==> src/rtl/karp_out_port_buffer_if.sv <==
`default_nettype none
// karp_out_port_buffer_if: processor-side capture bus plus consumer-side valid/ready bus.
// slave is the buffer's view; master is the surrounding system's view.
interface karp_out_port_buffer_if #(
  parameter int ADDR_W = 3
);
  logic [15:0]     out_word;
  logic            out_strobe;
  logic [15:0]     dout;
  logic            dout_valid;
  logic            dout_ready;
  logic [ADDR_W:0] count;
  logic            full;
  logic            empty;
  logic            overflow;
  logic            ovf_clr;

  modport slave (
    input  out_word, out_strobe, dout_ready, ovf_clr,
    output dout, dout_valid, count, full, empty, overflow
  );

  modport master (
    output out_word, out_strobe, dout_ready, ovf_clr,
    input  dout, dout_valid, count, full, empty, overflow
  );
endinterface
`default_nettype wire

==> src/rtl/karp_out_port_buffer.sv <==
`default_nettype none
// karp_out_port_buffer: FIFO between the Karpentium III `out` port and a valid/ready consumer.
// Optional KARP_OUT_CHANGE_DETECT_EN also captures whenever out_word differs from the last accepted word.
module karp_out_port_buffer #(
  parameter int DEPTH  = 8,
  parameter int ADDR_W = 3
) (
  input  logic                  clk,
  input  logic                  clr,
  karp_out_port_buffer_if.slave bus
);

  localparam logic [ADDR_W:0] C_FULL_CNT = (ADDR_W+1)'(DEPTH);

  logic [15:0]       mem_q [DEPTH];
  logic [ADDR_W-1:0] wr_ptr_q, wr_ptr_d;
  logic [ADDR_W-1:0] rd_ptr_q, rd_ptr_d;
  logic [ADDR_W:0]   count_q, count_d;
  logic              overflow_q, overflow_d;

  logic w_empty;
  logic w_full;
  logic w_capture;
  logic w_push;
  logic w_pop;

  assign w_empty = (count_q == '0);
  assign w_full  = (count_q == C_FULL_CNT);
  assign w_pop   = !w_empty && bus.dout_ready;
  // A full FIFO still accepts a word when the head leaves on the same edge.
  assign w_push  = w_capture && (!w_full || w_pop);

`ifdef KARP_OUT_CHANGE_DETECT_EN
  logic [15:0] last_word_q;

  assign w_capture = bus.out_strobe || (bus.out_word != last_word_q);

  // Only accepted words update the reference, so a dropped change retriggers later.
  always_ff @(posedge clk or negedge clr) begin
    if (!clr) begin
      last_word_q <= '0;
    end else if (w_push) begin
      last_word_q <= bus.out_word;
    end
  end
`else
  assign w_capture = bus.out_strobe;
`endif

  always_comb begin
    wr_ptr_d   = wr_ptr_q;
    rd_ptr_d   = rd_ptr_q;
    count_d    = count_q;
    overflow_d = overflow_q;

    if (w_push) begin
      wr_ptr_d = wr_ptr_q + ADDR_W'(1);
    end
    if (w_pop) begin
      rd_ptr_d = rd_ptr_q + ADDR_W'(1);
    end

    case ({w_push, w_pop})
      2'b10:   count_d = count_q + (ADDR_W+1)'(1);
      2'b01:   count_d = count_q - (ADDR_W+1)'(1);
      default: count_d = count_q;
    endcase

    if (bus.ovf_clr) begin
      overflow_d = 1'b0;
    end else if (w_capture && !w_push) begin
      overflow_d = 1'b1;
    end
  end

  always_ff @(posedge clk or negedge clr) begin
    if (!clr) begin
      wr_ptr_q   <= '0;
      rd_ptr_q   <= '0;
      count_q    <= '0;
      overflow_q <= 1'b0;
    end else begin
      wr_ptr_q   <= wr_ptr_d;
      rd_ptr_q   <= rd_ptr_d;
      count_q    <= count_d;
      overflow_q <= overflow_d;
    end
  end

  // Storage is deliberately unreset; it is masked by empty until written.
  always_ff @(posedge clk) begin
    if (w_push) begin
      mem_q[wr_ptr_q] <= bus.out_word;
    end
  end

  assign bus.dout       = w_empty ? 16'h0000 : mem_q[rd_ptr_q];
  assign bus.dout_valid = !w_empty;
  assign bus.count      = count_q;
  assign bus.full       = w_full;
  assign bus.empty      = w_empty;
  assign bus.overflow   = overflow_q;

endmodule
`default_nettype wire

==> src/flat_wrapper.sv <==
// flat-port wrapper written by rule: the top's interface ports become plain ports
module karp_out_port_buffer_flat 
#(
  parameter int DEPTH  = 8,
  parameter int ADDR_W = 3
)
  (clk, clr, bus_out_word, bus_out_strobe, bus_dout_ready, bus_ovf_clr, bus_dout, bus_dout_valid, bus_count, bus_full, bus_empty, bus_overflow);
  karp_out_port_buffer_if #(.ADDR_W(ADDR_W)) bus_i ();
  input  logic clk;
  input  logic clr;
  input wire logic [$bits(bus_i.out_word)-1:0] bus_out_word;
  input wire logic [$bits(bus_i.out_strobe)-1:0] bus_out_strobe;
  input wire logic [$bits(bus_i.dout_ready)-1:0] bus_dout_ready;
  input wire logic [$bits(bus_i.ovf_clr)-1:0] bus_ovf_clr;
  output wire logic [$bits(bus_i.dout)-1:0] bus_dout;
  output wire logic [$bits(bus_i.dout_valid)-1:0] bus_dout_valid;
  output wire logic [$bits(bus_i.count)-1:0] bus_count;
  output wire logic [$bits(bus_i.full)-1:0] bus_full;
  output wire logic [$bits(bus_i.empty)-1:0] bus_empty;
  output wire logic [$bits(bus_i.overflow)-1:0] bus_overflow;
  assign bus_i.out_word = bus_out_word;
  assign bus_i.out_strobe = bus_out_strobe;
  assign bus_i.dout_ready = bus_dout_ready;
  assign bus_i.ovf_clr = bus_ovf_clr;
  assign bus_dout = bus_i.dout;
  assign bus_dout_valid = bus_i.dout_valid;
  assign bus_count = bus_i.count;
  assign bus_full = bus_i.full;
  assign bus_empty = bus_i.empty;
  assign bus_overflow = bus_i.overflow;
  karp_out_port_buffer #(.DEPTH(DEPTH), .ADDR_W(ADDR_W)) u_core (.clk(clk), .clr(clr), .bus(bus_i));
endmodule
==> config.mk <==
export PLATFORM = asap7
export DESIGN_NAME = karp_out_port_buffer_flat
export DESIGN_NICKNAME = d
export VERILOG_FILES = /design/src/rtl/karp_out_port_buffer_if.sv /design/src/rtl/karp_out_port_buffer.sv /design/src/flat_wrapper.sv
export SDC_FILE = /design/constraint.sdc
export NUM_CORES = 1
export LEC_CHECK = 0
export CAP_MARGIN = 20
export CELL_PAD_IN_SITES_DETAIL_PLACEMENT = 1
export CELL_PAD_IN_SITES_GLOBAL_PLACEMENT = 1
export CORE_ASPECT_RATIO = 1.5
export CORE_MARGIN = 1
export CORE_UTILIZATION = 45
export CORNER = TC
export DETAILED_ROUTE_END_ITERATION = 10
export DONT_BUFFER_PORTS = 1
export PLACE_DENSITY_LB_ADDON = 0.1
export SYNTH_ARGS = -nofsm -noshare
export SYNTH_HDL_FRONTEND = slang
export SYNTH_SLANG_ARGS = --single-unit
==> constraint.sdc <==
# times in ps, capacitances in fF
create_clock -name clk -period 478 [get_ports clk]
set_input_delay 95.6 -clock clk [delete_from_list [all_inputs] [get_ports clk]]
set_output_delay 95.6 -clock clk [all_outputs]
set_load 2 [all_outputs]
==> results of run 1 <==
## repair_timing
action	4_1_cts	5_1_grt
hold endpoints to repair	12	0
hold buffers	2	0
endpoints found under the setup margin	0	0
## cell families after synthesis
logic type	after synthesis	share of synthesized area, %
xor+xnor	6	0.950
flops	139	41.0
buf+inv	194	11.4
other cells	1	0.0432
fa+ha+maj	1	0.202
compound gates	221	21.8
simple gates	267	24.6
## flip-flops by register name (all words and copies together) (netlist names)
name / count
u_core.bus.count: 4
u_core.bus.overflow: 1
u_core.mem_q: 128
u_core.rd_ptr_q: 3
u_core.wr_ptr_q: 3
## worst max path at each step
| stage | endpoint | slack [ps] | depth (start not counted) |
|---|---|---|---|
| floorplan | u_core.bus.count[1]$_DFFE_PN0P_ | 136 | 8 |
| global placement | u_core.mem_q[2][9]$_DFFE_PP_ | 103 | 5 |
| detailed placement | u_core.mem_q[3][6]$_DFFE_PP_ | 93 | 5 |
| CTS | bus_dout[2] | 25 | 4 |
| global route | bus_dout[11] | 7 | 5 |
| finish | bus_dout[2] | 6 | 5 |
## power groups by stage
stage               clock network (mW)  registers, mW  logic, mW
floorplan                            0          0.720      0.880
CTS                              0.378          0.732      0.934
global route                     0.389          0.740      0.978
global placement                     0          0.740      0.918
detailed placement                   0          0.743      0.929
finish                           0.374          0.731      0.932
## cells in the final DEF (no fill, tap or decap), types with 17 or more instances in the layout
master	synthesis	final
AND4x1	37	37
AO21x1	130	130
DFFHQNx1	128	128
AO21x2	17	17
AND2x2	41	41
INVx1	127	127
AND3x1	99	99
OR3x1	19	19
OA21x2	17	17
BUFx10	0	22
NAND2x1	51	51
OA211x2	36	36
AOI22x1	17	17
## cell usage after synthesis
cell type and instances:
OR3x1 19, AOI22x1 17, BUFx6f 8, BUFx4f 4, OAI21x1 2, OA211x2 36, OR2x6 1, AND2x2 41
AOI21x1 1, OR4x1 5, AND3x1 99, OR5x1 1, NOR2x1 1, DFFASRHQNx1 11, BUFx2 43, AND4x1 37
BUFx3 11, AO21x2 17, FAx1 1, OA21x2 17, AOI221x1 1, NAND3x2 2, OR2x2 2, INVx1 127
NAND2x2 5, DFFHQNx1 128, NAND3x1 1, AND5x1 2, NAND2x1 51, XOR2x2 2, AO21x1 130, TIEHIx1 1
BUFx12f 1, XNOR2x2 4
## layout make-up
class	count	share of cell area (%)
Multi-Input combinational cell	495	45.3
Inverter	127	5.22
Sequential cell	139	39.0
Tap cell	134	3.67
Timing Repair Buffer	11	0.987
Clock inverter	1	0.0685
Tie cell	11	0.452
Clock buffer	31	5.33
## layer usage
metal | vias to the layer above | GRT usage, % | wire, um
M7 | - | 0 | 0
M6 | 0 | 0 | 0
M5 | 0 | 2.83 | 53
M4 | 39 | 3.20 | 194
M3 | 333 | 22.9 | 1280
M2 | 3912 | 20.9 | 867
M1 | 2725 | - | -
## metrics by stage
step	total power [mW]	setup WS (ps)	hold slack, ps	area (um^2)	std cells
floorplan	1.60	136	55.7	102	839
global placement	1.66	103	57.7	101	915
detailed placement	1.67	93.0	58.4	101	915
CTS	2.04	25.1	7.31	106	949
global route	2.11	7.17	4.25	106	949
finish	2.04	5.68	10.6	106	949
==> key figures, run 1 <==
Worst setup path
  – Worst path bufs/invs: 1
  – Critical Path, Cell by Cell: BUFx6f, AND2x2, AO21x1, AOI22x1, AND3x1
  – CP max FO: 97
  – Worst Setup SP: u_core.rd_ptr_q[0]$_DFFE_PN0P_
  – Slowest CP cell: DFFASRHQNx1
  – Reg2Reg Setup Slack: between 80 and 90 ps
  – Worst r2r src: u_core.bus.count[2]$_DFFE_PN0P_
  – Startpoint Class: register
  – Crit Path Category: register to primary output
  – Reg2Reg Depth: 5
  – Family with the most delay on the worst path: simple AND/OR/NAND/NOR gates
  – Arr. time, crit path: around 380 ps
  – Largest stage delay, worst path: ~64 ps
  – Setup crit end kind: primary output
  – FF-to-FF End: u_core.mem_q[3][6]$_DFFE_PP_
  – WP data required: between 300 and 400 ps

Final layout
  – P&R area growth vs syn: 5.08%
  – Area occupied by multi-input gates: 48.2 um^2
  – Final core occ: between 40 and 50%
  – Reg area: between 40 and 50 um^2
  – # diodes: 0
  – Nets: around 800
  – Share of post-route cells with drive strength above 1: 20.9%
  – FILL cells: roughly 1500

Routing
  – Antenna Nets Post-Route: 0
  – Initial drt markers: between 150 and 200
  – Pre-antenna DRT Iters: 4
  – Total vias in the final route: ~7000
  – Routed WL: 2.40 mm
  – Via/cell ratio: 7.39
  – # DRC: 0
  – DR WL/cell: 2.53 um

Global route
  – First-pass GRT wire length: ~3.6 mm
  – Vias in the first global route: ~6700
  – Largest net degree at the start of global routing: 98
  – Total gr overflow: 0
  – GRT Util Overall: about a tenth

Place
  – HPWL Detailed: between 1.5 and 2 mm
  – # port buffers: 0
  – Final GP Congestion: 0.565

Timing
  – Slew Viols, Final: 0
  – Final Critical Period: around 470 ps
  – Slew headroom: 40.1%
  – Final Hold Vio Count: 0
  – Slew @ Worst Pin: roughly 190 ps
  – Setup violations, final: 0
  – RSZ-0062 raised after global routing: false
  – Fmax: 2.12 GHz
  – Final period util: 98.8%
  – Fin Clk Skew: roughly 6.5 ps
  – Aggregate negative setup slack: 0 ps

Run status
  – Status: complete, no violations

Logic synthesis
  – Cell Area, Synth: just over 100 um^2
  – Post-synth cell types: 34
  – Share of the synthesized area in the top cell type: 36.9%
  – Synth Register Bits: 139
  – Leading area contributor after synthesis: DFFHQNx1
  – Seq/Total Area, Yosys: 41.0%
  – Synth top area cells: DFFHQNx1, AO21x1, AND3x1, INVx1, NAND2x1
  – Yosys warns: 1
  – Post-synthesis instance total: about 830
  – Syn Area/Cell: 0.122 um^2

Pwr
  – P_leak: between 80 and 90 nW
  – Int Power: between 1 and 1.5 mW
  – Combinational share of power: 45.8%
  – Net Sw Power: 0.737 mW
  – Sequential Power Share: between 30% and 40%
  – Share of total power in the clock network: 18.4%
  – PwrDens: 19200 nW/um^2
  – Worst VDD drop: 4.79 mV
  – Net Sw Frac: roughly 36%

Clock network
  – Worst-Skew Late Latency: around 86 ps
  – Clock-pin slew on the worst setup and hold paths: roughly 16 ps
  – Total CTS buffers: 17
  – Clk sinks: 139
  – Root Driver: BUFx4
  – CTS tree: built
  – Post-CTS sizing: 0
  – Htree depth: 4
  – Post-CTS Setup Bufs: 0
  – CTS Buffer Depth: 2

Job
  – Max-capacitance violation count: 0

Die
  – Initial Util: about 46%
  – Ports: between 40 and 50
  – DIE AREA: between 200 and 300 um^2
  – Core Area: 221 um^2
  – Die Ht: just over 20 um
  – DIE WIDTH: around 14 um
  – Row Count: between 60 and 70

Min path
  – Worst Hold Class: input pin to asynchronous set/reset pin
No activity file was read; power rests on OpenSTA's default activity.
==> run 2, diff against run 1 <==
--- a/config.mk
+++ b/config.mk
@@ -5,10 +5,9 @@
 export SDC_FILE = /design/constraint.sdc
 export NUM_CORES = 1
 export LEC_CHECK = 0
-export CAP_MARGIN = 20
+export CAP_MARGIN = 10
 export CELL_PAD_IN_SITES_DETAIL_PLACEMENT = 1
 export CELL_PAD_IN_SITES_GLOBAL_PLACEMENT = 1
-export CORE_ASPECT_RATIO = 1.5
 export CORE_MARGIN = 1
 export CORE_UTILIZATION = 45
 export CORNER = TC
==> key figures, run 2 (same netlist as run 1, synthesis figures left out) <==
Job
  – Max-capacitance violation count: 0 (unchanged)

Timing
  – Slew Viols, Final: 0 (unchanged)
  – Setup ws final: 38.4 ps (was 5.68 ps)
  – Fin Clk Skew: 5.96 ps (was 6.46 ps)
  – Fmax: 2.27 GHz (was 2.12 GHz)
  – Slew headroom: 58.4% (was 40.1%)
  – Aggregate negative setup slack: 0 ps (unchanged)
  – RSZ-0062 raised after global routing: false (unchanged)
  – Final Hold Vio Count: 0 (unchanged)
  – Setup violations, final: 0 (unchanged)
  – Final period util: 92.0% (was 98.8%)
  – Final Critical Period: 440 ps (was 472 ps)
  – Slew @ Worst Pin: 133 ps (was 192 ps)

Routing
  – # DRC: 0 (unchanged)
  – DR WL/cell: 2.78 um (was 2.53 um)
  – Via/cell ratio: 7.67 (was 7.39)
  – Total vias in the final route: 7136 (was 7009)
  – Pre-antenna DRT Iters: 4 (unchanged)
  – M2 WL: 1.06 mm (was 867 um)
  – Antenna Nets Post-Route: 0 (unchanged)
  – M4 WL post-DR: 206 um (was 194 um)
  – Routed WL: 2.58 mm (was 2.40 mm)
  – Initial drt markers: 193 (was 168)
  – Routed wl M3: 1.27 mm (was 1.28 mm)

Global route
  – Vias in the first global route: 6857 (was 6713)
  – Largest net degree at the start of global routing: 61 (was 98)
  – GRT Util Overall: 11.0% (was 10.3%)
  – First-pass GRT wire length: 3.89 mm (was 3.63 mm)
  – Total gr overflow: 0 (unchanged)

Die
  – Core Area: 222 um^2 (was 221 um^2)
  – DIE WIDTH: 17.0 um (was 14.2 um)
  – DIE AREA: 289 um^2 (was 290 um^2)
  – Row Count: 55 (was 67)
  – Initial Util: 45.6% (was 45.9%)
  – Ports: 45 (unchanged)
  – Die Ht: 17.0 um (was 20.4 um)

Place
  – Final GP Congestion: 0.574 (was 0.565)
  – # port buffers: 0 (unchanged)
  – HPWL Detailed: 1.68 mm (was 1.59 mm)
  – DP Worst Slack: 105 ps (was 93.0 ps)

Worst setup path
  – Startpoint Class: register (unchanged)
  – CP max FO: 37 (was 97)
  – Reg2Reg Setup Slack: 99 ps (was 83 ps)
  – Setup crit end kind: primary output (unchanged)
  – Arr. time, crit path: 344 ps (was 377 ps)
  – Crit Path Category: register to primary output (unchanged)
  – WP data required: 382 ps (about the same)

Final layout
  – Largest register FFs: 128 (unchanged)
  – FILL cells: 1449 (was 1460)
  – Share of post-route cells with drive strength above 1: 21.5% (was 20.9%)
  – Commonest non-fill, non-tap cell in the layout: AO21x1 (unchanged)
  – # diodes: 0 (unchanged)
  – Most flop-heavy register: u_core.mem_q (unchanged)
  – Nets: 830 (was 824)
  – Commonest cells after routing, fill and taps aside: AO21x1, DFFHQNx1, INVx1 (unchanged)
  – Final core occ: 48.4% (was 48.2%)
  – P&R area growth vs syn: 6.18% (was 5.08%)

Clock network
  – Worst-Skew Late Latency: 85 ps (was 86 ps)
  – Clock-pin slew on the worst setup and hold paths: 16 ps (about the same)
  – Total CTS buffers: 17 (unchanged)
  – Root Driver: BUFx4 (unchanged)
  – Clk sinks: 139 (unchanged)
  – Htree depth: 4 (unchanged)
  – CTS Buffer Depth: 2 (unchanged)
  – CTS tree: built (unchanged)

Min path
  – Worst Hold Class: input pin to asynchronous set/reset pin (unchanged)

Pwr
  – P_leak: 89.4 nW (was 86.7 nW)
  – PwrDens: 19700 nW/um^2 (was 19200 nW/um^2)
  – Worst VDD drop: 4.56 mV (was 4.79 mV)

Run status
  – Status: complete, no violations (unchanged)
run 2: changes by cell type in the layout (fill, tap and decap cells not counted), sizes merged:
| cell | before | now |
|---|---|---|
| INV | 128 | 132 |
| CKINVDC | 0 | 1 |
run 2: worst paths after layout:
kind / startpoint / to / cells after the start
max: u_core.rd_ptr_q[0]$_DFFE_PN0P_ / bus_dout[15] / 5
min: clr / u_core.bus.overflow$_DFFE_PN0P_ / 1
max reg2reg: u_core.bus.count[3]$_DFFE_PN0P_ / u_core.bus.count[2]$_DFFE_PN0P_ / 8
min reg2reg: u_core.bus.overflow$_DFFE_PN0P_ / u_core.bus.overflow$_DFFE_PN0P_ / 1
max in group asynchronous: clr / u_core.rd_ptr_q[2]$_DFFE_PN0P_ / 1
min in group clk: bus_out_word[2] / u_core.mem_q[0][2]$_DFFE_PP_ / 1
run 2: where the power goes:
group / leakage [nW] / switching (mW) / total, mW / internal (mW)
combinational: 48.0 / 0.518 / 0.951 / 0.433
sequential: 31.2 / 0.103 / 0.736 / 0.633
clock: 10.2 / 0.152 / 0.435 / 0.283
total: 89.4 / 0.773 / 2.12 / 1.35
run 2: per-stage QoR:
| stage | instances | area (um^2) | total power [mW] | hold slack, ps |
|---|---|---|---|---|
| floorplan | 839 | 102 | 1.60 | 55.7 |
| finish | 930 | 107 | 2.12 | 11.7 |
| detailed placement | 897 | 100 | 1.70 | 58.1 |
| global placement | 897 | 100 | 1.68 | 57.7 |
| global route | 930 | 107 | 2.19 | 6.34 |
| CTS | 930 | 107 | 2.13 | 11.2 |
run 2: metal layers:
layer  GRT usage [%]  vias to the layer above  share of wire (%)
M1                 -                     2735                  -
M2              25.7                     4015                 41
M3              22.6                      350                 49
M6                 0                        0                  0
M5              2.32                        0                1.9
M4              3.13                       36                8.0
M7                 0                        -                  0
run 2: worst max-delay path, stage by stage (launching register included):
cell and delay (ps):
DFFASRHQNx1 67, BUFx3 55, NAND2x1 16, OA211x2 41
OR3x1 35, AND3x1 26
run 2: final cells by class:
type / count / area [um^2] / area share (%)
multi-input cells: 495 / 48.2 / 44.8
flip-flops and latches: 139 / 41.5 / 38.6
clock buffers: 25 / 6.17 / 5.74
inverters: 127 / 5.57 / 5.18
well taps: 110 / 3.21 / 2.98
repair buffers: 17 / 1.63 / 1.52
clock inverters: 6 / 0.787 / 0.732
tie cells: 11 / 0.481 / 0.448
run 2: repair_timing:
action                                  in CTS  in global routing
resized for setup                            0                  1
endpoints found under the setup margin       0                 11
hold buffers                                 2                  0
endpoints found under the hold margin       12                  0
setup buffers                                0                  0
